**config.mk**
```make
export PLATFORM = ihp-sg13g2
export DESIGN_NAME = pkt_serializer
export DESIGN_NICKNAME = d
export VERILOG_FILES = /design/src/rtl/pkt_serializer.sv
export SDC_FILE = /design/constraint.sdc
export NUM_CORES = 1
export LEC_CHECK = 0
export ABC_AREA = 1
export BUFFER_PORTS_ARGS = -buffer_cell sg13g2_buf_1
export CAP_MARGIN = 20
export CORE_MARGIN = 22
export CORE_UTILIZATION = 30
export CTS_BUF_LIST = sg13g2_buf_4 sg13g2_buf_8
export DETAILED_ROUTE_END_ITERATION = 10
export PLACE_DENSITY_LB_ADDON = 0.08
export SYNTH_ARGS = -nofsm -noshare
export SYNTH_HDL_FRONTEND = slang
export SYNTH_SLANG_ARGS = --single-unit
```
**constraint.sdc**
```tcl
create_clock -name clk -period 3.35 [get_ports clk]
set_clock_uncertainty 0.2 [all_clocks]
set_input_delay 0.335 -clock clk [delete_from_list [all_inputs] [get_ports clk]]
set_output_delay 0.335 -clock clk [all_outputs]
set_load 0.02 [all_outputs]
```
**src/rtl/pkt_serializer.sv**
```systemverilog
// Node-side transmit stage: queues 32-bit packets and serializes each into
// four 8-bit beats on the put/payload link, gated by the router's free signal.
`timescale 1ns/1ps
module pkt_serializer #(
  parameter int DEPTH     = 4,
  parameter int MSB_FIRST = 1
) (
  input  logic                       clk,
  input  logic                       rst_b,
  input  logic [31:0]                pkt_in,
  input  logic                       pkt_in_avail,
  output logic                       pkt_in_read,
  input  logic                       free_out,
  output logic                       put_out,
  output logic [7:0]                 payload_out,
  output logic                       busy,
  output logic [$clog2(DEPTH+1)-1:0] count
);

  localparam int CW = $clog2(DEPTH + 1);
  localparam int PW = (DEPTH > 1) ? $clog2(DEPTH) : 1;

  typedef enum logic {IDLE, SEND} state_t;

  state_t        state_q, state_d;
  logic [1:0]    idx_q, idx_d;
  logic [31:0]   sreg_q, sreg_d;
  logic          put_d;
  logic [7:0]    payload_d;
  logic [31:0]   mem [DEPTH];
  logic [PW-1:0] wr_ptr, rd_ptr;
  logic          full, push, pop, can_start, in_gap;

  function automatic logic [7:0] pick(input logic [31:0] p, input logic [1:0] k);
    logic [1:0] s;
    s = (MSB_FIRST != 0) ? ~k : k;
    case (s)
      2'd0:    pick = p[7:0];
      2'd1:    pick = p[15:8];
      2'd2:    pick = p[23:16];
      default: pick = p[31:24];
    endcase
  endfunction

  function automatic logic [PW-1:0] ptr_inc(input logic [PW-1:0] p);
    return (p == PW'(DEPTH - 1)) ? '0 : p + 1'b1;
  endfunction

  assign full        = (count == CW'(DEPTH));
  assign pkt_in_read = pkt_in_avail && !full && !rst_b;
  assign push        = pkt_in_read;
  assign busy        = (state_q == SEND);

  // A new packet may start from IDLE or in the cycle carrying beat 3
  // (idx wrapped to 0), which gives gapless back-to-back packets.
  assign can_start = (count != '0) && free_out;
  assign in_gap    = (state_q == IDLE) || (idx_q == 2'd0);

  always_comb begin
    state_d   = state_q;
    idx_d     = idx_q;
    sreg_d    = sreg_q;
    put_d     = 1'b0;
    payload_d = '0;
    pop       = 1'b0;
    if (in_gap && can_start) begin
      pop       = 1'b1;
      sreg_d    = mem[rd_ptr];
      put_d     = 1'b1;
      payload_d = pick(mem[rd_ptr], 2'd0);
      state_d   = SEND;
      idx_d     = 2'd1;
    end else if (state_q == SEND && idx_q != 2'd0) begin
      put_d     = 1'b1;
      payload_d = pick(sreg_q, idx_q);
      idx_d     = idx_q + 2'd1;
    end else begin
      state_d = IDLE;
      idx_d   = 2'd0;
    end
  end

  always_ff @(posedge clk or posedge rst_b) begin
    if (rst_b) begin
      state_q     <= IDLE;
      idx_q       <= '0;
      sreg_q      <= '0;
      put_out     <= 1'b0;
      payload_out <= '0;
      wr_ptr      <= '0;
      rd_ptr      <= '0;
      count       <= '0;
    end else begin
      state_q     <= state_d;
      idx_q       <= idx_d;
      sreg_q      <= sreg_d;
      put_out     <= put_d;
      payload_out <= payload_d;
      if (push) wr_ptr <= ptr_inc(wr_ptr);
      if (pop)  rd_ptr <= ptr_inc(rd_ptr);
      case ({push, pop})
        2'b10:   count <= count + 1'b1;
        2'b01:   count <= count - 1'b1;
        default: count <= count;
      endcase
    end
  end

  always_ff @(posedge clk) begin
    if (push) mem[wr_ptr] <= pkt_in;
  end

endmodule

```
**ihp-sg13g2_excerpts/config.mk**
```make
# From ihp-sg13g2/config.mk (excerpt)
# A value set with ?= is a default, which the design's own settings replace.
export DONT_USE_CELLS += \
sg13g2_lgcp_1 \
sg13g2_sighold \
sg13g2_slgcp_1 \
sg13g2_dfrbp_2
export CORE_MARGIN ?= 17.5
export PLACE_DENSITY ?= 0.65
export MIN_ROUTING_LAYER    ?= Metal2
export MAX_ROUTING_LAYER    ?= Metal5
```
**ihp-sg13g2_excerpts/tech.lef**
```lef
# From ihp-sg13g2/lef/sg13g2_tech.lef (excerpt)
LAYER Metal2
  TYPE ROUTING ;
  DIRECTION VERTICAL ;
  PITCH 0.48 ;
  WIDTH 0.20 ;
END Metal2
LAYER Metal3
  TYPE ROUTING ;
  DIRECTION HORIZONTAL ;
  PITCH 0.42 ;
  WIDTH 0.20 ;
END Metal3
LAYER Metal4
  TYPE ROUTING ;
  DIRECTION VERTICAL ;
  PITCH 0.48 ;
  WIDTH 0.20 ;
END Metal4
LAYER Metal5
  TYPE ROUTING ;
  DIRECTION HORIZONTAL ;
  PITCH 0.42 ;
  WIDTH 0.20 ;
END Metal5
# From ihp-sg13g2/lef/sg13g2_stdcell.lef (excerpt)
SITE CoreSite
  CLASS CORE ;
  SIZE 0.48 BY 3.78 ;
END CoreSite
```
**ihp-sg13g2_excerpts/setRC.tcl**
```tcl
# From ihp-sg13g2/setRC.tcl (excerpt)
# Resistance in kohm and capacitance in pF, per um of wire. Final timing uses extracted values instead.
set_layer_rc -layer Metal2 -resistance 2.53519E-03 -capacitance 1.69121E-04
set_layer_rc -layer Metal3 -resistance 1.54329E-03 -capacitance 1.82832E-04
set_layer_rc -layer Metal4 -resistance 6.31424E-04 -capacitance 1.66454E-04
set_layer_rc -layer Metal5 -resistance 6.84051E-04 -capacitance 8.57431E-05
set_wire_rc -signal -resistance 2.07259E-03 -capacitance 1.73072E-04
set_wire_rc -clock -resistance 2.48603E-03 -capacitance 1.44812E-04
```
**ihp-sg13g2_excerpts/cells.lib**
```liberty
/* Parts of the Liberty data used for synthesis and timing (excerpt, values as in the source). It
   holds, for a selection of cell families, the type with the most instances after synthesis. It
   also covers part of the worst setup path after layout. Some of that path's arcs have their delay
   table, with only the index points near the path's slews and loads. The other tables are samples,
   cut to their first index points. Everything else is left out. */
/* ihp-sg13g2/lib/sg13g2_stdcell_typ_1p20V_25C.lib */
library (sg13g2_stdcell_typ_1p20V_25C) {
  delay_model : table_lookup;
  capacitive_load_unit (1,pf);
  leakage_power_unit : "1pW";
  time_unit : "1ns";
  voltage_unit : "1V";
  nom_temperature : 25;
  nom_voltage : 1.2;
  operating_conditions (sg13g2_stdcell_typ_1p20V_25C) {
    process : 1;
    temperature : 25;
    voltage : 1.2;
  }
  power_lut_template (POWER_7x7ds1) {
    variable_1 : input_transition_time;
    variable_2 : total_output_net_capacitance;
  }
  lu_table_template (TIMING_DELAY_7x7ds1) {
    variable_1 : input_net_transition;
    variable_2 : total_output_net_capacitance;
  }
  power_lut_template (passive_POWER_7x1ds1) {
    variable_1 : input_transition_time;
  }
  cell (sg13g2_a21oi_1) {
    area : 9.072;
    cell_leakage_power : 114.477;
    pin (Y) {
      direction : "output";
      function : "!((A1*A2)+B1)";
      max_capacitance : 0.3;
    }
    pin (A1) {
      direction : "input";
      capacitance : 0.00301392;
    }
    pin (A2) {
      direction : "input";
      capacitance : 0.00304949;
    }
    pin (B1) {
      direction : "input";
      capacitance : 0.00287829;
    }
  }
  cell (sg13g2_buf_1) {
    area : 7.2576;
    pin (X) {
      direction : "output";
      function : "A";
      max_capacitance : 0.3;
      timing () {
        related_pin : "A";
        timing_sense : positive_unate;
        timing_type : combinational;
        cell_fall (TIMING_DELAY_7x7ds1) {
          index_1 ("0.0186, 0.0966, 0.174, 0.3294, 0.6408");
          index_2 ("0.0234, 0.039, 0.0648, 0.108");
          values ( \
            "0.107891, 0.142774, 0.200168, 0.296146", \
            "0.142136, 0.177085, 0.234525, 0.330515", \
            "0.163464, 0.198522, 0.256115, 0.352066", \
            "0.194589, 0.229552, 0.287209, 0.383192", \
            "0.237272, 0.27227, 0.32979, 0.425438" \
          );
        }
      }
    }
    pin (A) {
      direction : "input";
      capacitance : 0.00226339;
    }
  }
  cell (sg13g2_dfrbpq_1) {
    area : 48.9888;
    cell_leakage_power : 510.516;
    pin (Q) {
      direction : "output";
      function : "IQ";
      max_capacitance : 0.3;
      timing () {
        related_pin : "CLK";
        timing_sense : non_unate;
        timing_type : rising_edge;
        cell_rise (TIMING_DELAY_7x7ds1) {
          index_1 ("0.0186, 0.0966, 0.174");
          index_2 ("0.001, 0.0234");
          values ( \
            "0.156312, 0.221556", \
            "0.193883, 0.259702", \
            "0.219552, 0.28525" \
          );
        }
      }
    }
    pin (CLK) {
      direction : "input";
      capacitance : 0.00276968;
      internal_power () {
        rise_power (passive_POWER_7x1ds1) {
          index_1 ("0.0186, 0.0966");
          values ( \
            "0.0110468, 0.0106605" \
          );
        }
      }
    }
    pin (D) {
      direction : "input";
      capacitance : 0.00141962;
    }
    pin (RESET_B) {
      direction : "input";
      capacitance : 0.00508666;
    }
    ff (IQ,IQN) {
      clear : "RESET_B'";
      clocked_on : "CLK";
      next_state : "D";
    }
  }
  cell (sg13g2_inv_1) {
    area : 5.4432;
    cell_leakage_power : 63.0032;
    pin (Y) {
      direction : "output";
      function : "!(A)";
      max_capacitance : 0.3;
    }
    pin (A) {
      direction : "input";
      capacitance : 0.00286745;
    }
  }
  cell (sg13g2_inv_4) {
    area : 10.8864;
    pin (Y) {
      direction : "output";
      function : "!(A)";
      max_capacitance : 1.2;
      timing () {
        related_pin : "A";
        timing_sense : negative_unate;
        timing_type : combinational;
        cell_rise (TIMING_DELAY_7x7ds1) {
          index_1 ("0.0186, 0.0966");
          index_2 ("0.001, 0.0936, 0.156");
          values ( \
            "0.01671, 0.0844096, 0.127816", \
            "0.031066, 0.126824, 0.17191" \
          );
        }
      }
    }
    pin (A) {
      direction : "input";
      capacitance : 0.0112211;
    }
  }
  cell (sg13g2_nand2_1) {
    area : 7.2576;
    cell_leakage_power : 81.2456;
    pin (Y) {
      direction : "output";
      function : "!(A*B)";
      max_capacitance : 0.3;
    }
    pin (A) {
      direction : "input";
      capacitance : 0.00288593;
    }
    pin (B) {
      direction : "input";
      capacitance : 0.00297812;
    }
  }
  cell (sg13g2_nand2_2) {
    area : 10.8864;
    pin (Y) {
      direction : "output";
      function : "!(A*B)";
      max_capacitance : 0.6;
      timing () {
        related_pin : "A";
        timing_sense : negative_unate;
        timing_type : combinational;
        cell_fall (TIMING_DELAY_7x7ds1) {
          index_1 ("0.0186, 0.0966, 0.174");
          index_2 ("0.001, 0.0468");
          values ( \
            "0.027759, 0.128487", \
            "0.0486642, 0.169885", \
            "0.0604594, 0.205843" \
          );
        }
      }
    }
    pin (A) {
      direction : "input";
      capacitance : 0.00559162;
    }
    pin (B) {
      direction : "input";
      capacitance : 0.00571313;
    }
  }
  cell (sg13g2_nor2_2) {
    area : 10.8864;
    pin (Y) {
      direction : "output";
      function : "!(A+B)";
      max_capacitance : 0.3;
      timing () {
        related_pin : "B";
        timing_sense : negative_unate;
        timing_type : combinational;
        cell_fall (TIMING_DELAY_7x7ds1) {
          index_1 ("0.0186, 0.0966");
          index_2 ("0.001, 0.0234, 0.039");
          values ( \
            "0.0197571, 0.0476104, 0.0650549", \
            "0.0386333, 0.0870498, 0.10944" \
          );
        }
      }
    }
    pin (A) {
      direction : "input";
      capacitance : 0.00580332;
    }
    pin (B) {
      direction : "input";
      capacitance : 0.00560432;
    }
  }
  cell (sg13g2_o21ai_1) {
    area : 9.072;
    cell_leakage_power : 126.64;
    pin (Y) {
      direction : "output";
      function : "!((A1+A2)*B1)";
      max_capacitance : 0.3;
      timing () {
        related_pin : "A2";
        timing_sense : negative_unate;
        timing_type : combinational;
        cell_rise (TIMING_DELAY_7x7ds1) {
          index_1 ("0.0966, 0.174, 0.3294");
          index_2 ("0.001, 0.0234, 0.039");
          values ( \
            "0.0878974, 0.251992, 0.359716", \
            "0.108542, 0.286795, 0.394957", \
            "0.138326, 0.351492, 0.466028" \
          );
        }
      }
      internal_power () {
        related_pin : "B1";
        rise_power (POWER_7x7ds1) {
          index_1 ("0.0186, 0.0966, 0.174");
          index_2 ("0.001, 0.0234");
          values ( \
            "0.00172614, 0.00224959", \
            "0.00156982, 0.00200902", \
            "0.00172095, 0.00186158" \
          );
        }
      }
    }
    pin (A1) {
      direction : "input";
      capacitance : 0.00337155;
    }
    pin (A2) {
      direction : "input";
      capacitance : 0.0033406;
    }
    pin (B1) {
      direction : "input";
      capacitance : 0.00320963;
    }
  }
}
```
Word-level counts from Yosys, hierarchy flattened
Memories as Yosys holds them, arrays and structs flattened.
Index checks and enable logic that the tools add are counted.
{ "classes": {"add_sub_neg": 5, "eq_ne": 8, "n_mux": 15, "reduce_logical": 13, "bitwise_logic": 2} }
{ "ops": {"columns": ["cell", "n"], "rows": [
  ["one-hot mux 8 bit (3 select lines)", 1],
  ["2-to-1 mux 8 bit", 2],
  ["equality test 2 bit, second input constant", 4],
  ["2-to-1 mux 2 bit", 4],
  ["2-to-1 mux 1 bit", 7],
  ["adder 2 x 1 -> 2 bit, second input constant", 3],
  ["one-hot mux 3 bit (2 select lines)", 1],
  ["logical AND 1 bit", 5],
  ["equality test 2 x 1 -> 1 bit, second input constant", 2],
  ["zero test 2 bit", 2],
  ["nonzero test 2 bit", 2],
  ["adder 3 x 1 -> 3 bit, second input constant", 1],
  ["equality test 3 bit, second input constant", 1],
  ["nonzero test 3 bit", 1],
  ["subtractor 3 x 1 -> 3 bit, second input constant", 1],
  ["zero test 1 bit", 2],
  ["inequality test 2 bit, second input constant", 1],
  ["NOT 2 bit", 1],
  ["logical OR 1 bit", 1],
  ["NOT 1 bit", 1]
]} }
{ "totals": {"mem_bits_rw": 128, "out_inout_bits": 14, "n_memories": 1, "word_cells": 52, "register_bits": 51} }
{ "mem_list": {"columns": ["name", "depth", "word_bits", "read_ports", "rd_ports_with_merged_regs", "wr", "line_no", "rtl"], "rows": [
  ["mem", 4, 32, 1, 0, 1, "30", "logic [31:0] mem [DEPTH];"]
]} }

Longest topological paths before layout
{ "logic_depth": {"ltp_word": 6, "ltp_mapped": 10, "ltp_nobuf": 8} }

Worst setup path after synthesis
No wires, ideal clock.
{ "synth_path": {"kind": "input to register", "start": "input pkt_in_avail", "end": "memory mem[1][10]", "t_required_ns": 3.024, "cell_stages": 8, "setup_time_ns": 0.126, "n_path_buf": 3, "t_arrival_ns": 0.962, "path_slack_ns": 2.062, "cell_sequence": "nor2b_2 nand2_2 inv_4 nand3_1 buf_4 buf_16 buf_8 o21ai_1"} }
{ "synth_between": {"elab_chain_cells": 4} }
{ "synth_rtl": {"columns": ["item", "line_no", "rtl"], "rows": [
  ["start, declared", "11", "input logic pkt_in_avail,"],
  ["logical AND 1 bit (2 in a row)", "50", "assign pkt_in_read = pkt_in_avail && !full && !rst_b;"],
  ["net pkt_in_read", "12", "output logic pkt_in_read,"],
  ["2-to-1 mux 1 bit", "110", "if (push) mem[wr_ptr] <= pkt_in;"],
  ["2-to-1 mux 1 bit (not written as such)", "110", null],
  ["end, declared", "30", null]
]} }
The timed path passes the listed nets, and every way through them passes these cells.

Final worst setup path
{ "layout_path": {"start": "register count[0]", "end": "memory mem[2][6]"} }
{ "layout_between": {"elab_chain_cells": 6} }
{ "layout_rtl": {"columns": ["item", "line_no", "rtl"], "rows": [
  ["start, declared", "17", "output logic [$clog2(DEPTH+1)-1:0] count"],
  ["start signal, assigned", "102", "2'b10: count <= count + 1'b1;"],
  ["start signal, assigned", "103", "2'b01: count <= count - 1'b1;"],
  ["start signal, assigned", "104", "default: count <= count;"],
  ["equality test 3 bit", "49", "assign full = (count == CW'(DEPTH));"],
  ["zero test 1 bit", "50", null],
  ["logical AND 1 bit (2 in a row)", "50", null],
  ["2-to-1 mux 1 bit", "110", null],
  ["2-to-1 mux 1 bit (not written as such)", "110", null]
]} }
Every way passes these cells.

The excerpt's cells in the synthesized netlist
{ "synth_cell_usage": {"columns": ["cell_type", "n", "area_um2"], "rows": [
  ["o21ai_1", 210, 1905.1],
  ["dfrbpq_1", 171, 8377.1],
  ["nand2_1", 161, 1168.5],
  ["inv_1", 73, 397.4],
  ["a21oi_1", 41, 372.0],
  ["buf_1", 11, 79.8],
  ["nand2_2", 4, 43.5],
  ["nor2_2", 2, 21.8],
  ["inv_4", 1, 10.9],
  ["other types (16)", 157, 2171.8],
  ["all cells", 831, 14547.9]
]} }

Slew, load and delay along the final worst setup path
Extracted parasitics: loads include the wires, and delays are computed at the effective capacitance, not at the whole load.
{ "layout_path_start": {"kind": "register to register", "launch_clock_arrival_ns": 0.3018} }
{ "layout_arcs": {"columns": ["cell_type", "pins", "edges", "wire_delay_in_ns", "input_transition_ns", "fanout", "load_pF", "cell_delay_ns"], "rows": [
  ["dfrbpq_1", "CLK->Q", "rise->rise", 0.0000, 0.0246, 4, 0.0211, 0.2176],
  ["nor2_2", "B->Y", "rise->fall", 0.0002, 0.0928, 4, 0.0212, 0.0802],
  ["nand2_2", "A->Y", "fall->rise", 0.0002, 0.0569, 1, 0.0067, 0.0393],
  ["nand2_2", "A->Y", "rise->fall", 0.0000, 0.0346, 3, 0.0228, 0.0819],
  ["inv_4", "A->Y", "fall->rise", 0.0002, 0.0789, 8, 0.0378, 0.0631],
  ["nand3_1", "A->Y", "rise->fall", 0.0005, 0.0544, 4, 0.0368, 0.2768],
  ["buf_1", "A->X", "fall->fall", 0.0004, 0.3157, 8, 0.0308, 0.2083],
  ["buf_1", "A->X", "fall->fall", 0.0001, 0.1038, 7, 0.0423, 0.1854],
  ["buf_1", "A->X", "fall->fall", 0.0020, 0.1362, 8, 0.0324, 0.1729],
  ["o21ai_1", "A2->Y", "fall->rise", 0.0004, 0.1066, 1, 0.0037, 0.1104]
]} }
{ "layout_capture": {"t_arrival_ns": 1.7419, "t_required_ns": 3.3236, "path_slack_ns": 1.5818} }

==> qor.yml <==
worstSetupPathType: "reg -> reg"
clockBufferDepth: 3
dr.pass1.iters: 4
grt_usage: 0.0534
core_area_um2: 48200
rsz0062_at_grt: "no"
grt_remaining_overflow: 0
fp.dieH_um: 264
cp_max_fo: 8
ys_warn_count: 1
clockRootBuffer: "buf_8"
drt_wl_total_mm: 27.3
viasPerCell: 5.34
synth_top_cells_by_count: "o21ai_1 (210), dfrbpq_1 (171), nand2_1 (161)"
hpwl_mm: 20.9
die_area_um2: 69800
antenna_cells: 0
cts_tree: "built"
synth_area_um2: 14500
taps: 0
gp_congestion: 0.477
grt_max_degree: 17
irDropWorstVdd_uv: 23900
maxCapViolCount: 0
numClockSinks: 171
setup-violations-final: 0
slowest_delay_ns: 0.28
arrival_ns: 1.74
io_buffer_count: 49
drc: 0
rr_endpoint: "mem[2][6]$_DFFE_PP_"
regToRegSetupSlack_ns: 1.58
critPathSlowestCell: "nand3_1"
chipWidth_um: 264
cts_buffers: 49
hp-class: "in -> reg"
antenna_found_initial: 0
drt_iter0_drc: 160
slew_headroom: 0.862
crit_top_cell: "buf_1"
worstPathRequired_ns: 3.32
cts_hold_buf: 0
failed_checks: "fanout limit"
route.vias.total: 5854
wl_per_cell_um: 24.9
outcome: "complete, but fails checks"
clk_pin_slew_ns: 0.03
path_buf_inv: 4
cts_setup_buffers: 0
wl_metal4_um: 154
drive_gt1_frac: 0.0547
synth-seq-area-share: 0.576
synth.most_common_cell: "o21ai_1"
areaGrowthSynthToFinish_pct: 14.5
yosysUniqueCellTypes: 25
synthTopCellsByArea: "dfrbpq_1 (58%), o21ai_1 (13%), nand2_1 (8.0%)"
finalCritPeriodShare: 0.528
rows: 58
syn_area_per_cell_um2: 17.5
post-route-min-period_ns: 1.77
path_delay_family: "buffers and inverters"
endpoint_kind: "register"
power_density_nw_per_um2: 472
ff2ff_path_depth: 9
grt_pass1_vias: 6404
clkLatencyLatePin_ns: 0.30
hold_start: "pkt_in[6]"
nets: 1123
worstHoldPathCells: 3
drt-metal2-wl_mm: 14.0
ant_nets: 0
detailroute.wirelength.metal3_mm: 13.2
fmax_mhz: 566
min_to: "mem[3][6]$_DFFE_PP_"
io_pins: 50
p_leak_uw: 2.04
htreeDepth: 5
finalMaxSlewViolations: 0
whs_ns: 0.0672
tightest_slew_ns: 0.346
ys.flop_type: "dfrbpq_1"
worstPathCellList: "nor2_2, nand2_2, nand2_2, inv_4, nand3_1, buf_1, buf_1, buf_1, o21ai_1"
critPathLaunchType: "register"
synth_area_leader_cell: "dfrbpq_1"
cts_resized: 0
setup_tns_ns: 0
fanout_violations: 1
synthDominantCellAreaShare: 0.576
start_util: 0.302
grt_pass1_wl_mm: 42.4
synth_cells: 831
r2r-start: "count[0]$_DFFE_PP0P_"
hold_viol: 0
ys_ff_latch: 171
state kept, by name, summed over array words and instances (netlist names):
name and flops:
count 3, wr_ptr 2, mem 128, rd_ptr 2, sreg_q 24, put_out 1, busy 1, payload_out 8
idx_q 2
cell usage in the layout (no fill, tap or decap), types with 16 or more instances in the layout:
cell type  instances
a21oi_1           41
buf_1            135
buf_8             49
dfrbpq_1         171
inv_1             84
mux2_1            24
nand2_1          161
nand2b_1          16
nand3_1           22
nor2_1            27
o21ai_1          210
tiehi            128
metal layers:
layer,up-vias,GRT usage,share of wire
Metal3,12,0.0951,0.48
Metal1,3253,-,-
Metal4,0,0,0.0056
Metal2,2589,0.121,0.51
Metal5,-,0,0
worst max-delay path by stage:
stage,start,end,slack [ns],cells after the start
final,count[0]$_DFFE_PP0P_,mem[2][6]$_DFFE_PP_,1.58,9
after global routing,count[0]$_DFFE_PP0P_,mem[2][6]$_DFFE_PP_,1.38,9
after CTS,count[0]$_DFFE_PP0P_,mem[2][6]$_DFFE_PP_,1.51,9
after detailed placement,pkt_in_avail,mem[2][6]$_DFFE_PP_,1.38,9
after global placement,pkt_in_avail,mem[3][4]$_DFFE_PP_,1.43,9
after floorplan,rst_b,busy$_DFFE_PP0P_,1.86,1
power breakdown:
| part | switching, µW | internal [µW] |
|---|---|---|
| registers | 315 | 4040 |
| clock network | 626 | 1080 |
| logic | 1090 | 712 |
kinds of logic after synthesis:
group           after synthesis  synth area share
compound gates              260             0.164
buf+inv                     133            0.0987
simple gates                237             0.126
flops                       171             0.576
mux                          24            0.0299
other cells                   1          0.000499
xor+xnor                      5           0.00499
metrics by stage:
step           total power [µW]   util  cell area, µm²  setup slack (ns)  instances
3_3_place_gp               6230  0.321           15400              1.43       1036
3_5_place_dp               6230  0.321           15400              1.38       1036
5_1_grt                    8370  0.346           16700              1.38       1096
6_report                   7860  0.346           16700              1.58       1096
2_1_floorplan              5760      -           15500              1.86        958
4_1_cts                    7970  0.346           16700              1.51       1096
final cells by class:
cell class / count / area (µm²)
Fill cell: 3173 / 31500
Inverter: 76 / 434
Clock inverter: 11 / 59.9
Tie cell: 128 / 929
Sequential cell: 171 / 8380
Clock buffer: 49 / 1160
Multi-Input combinational cell: 526 / 4730
Timing Repair Buffer: 135 / 980
worst register-to-register path, stage delays in order (launching register included):
cell      delay, ns
dfrbpq_1       0.22
nor2_2         0.08
nand2_2        0.04
nand2_2        0.08
inv_4          0.06
nand3_1        0.28
buf_1          0.21
buf_1          0.19
buf_1          0.17
o21ai_1        0.11
Note: power is estimated with default switching activity, not from simulation.
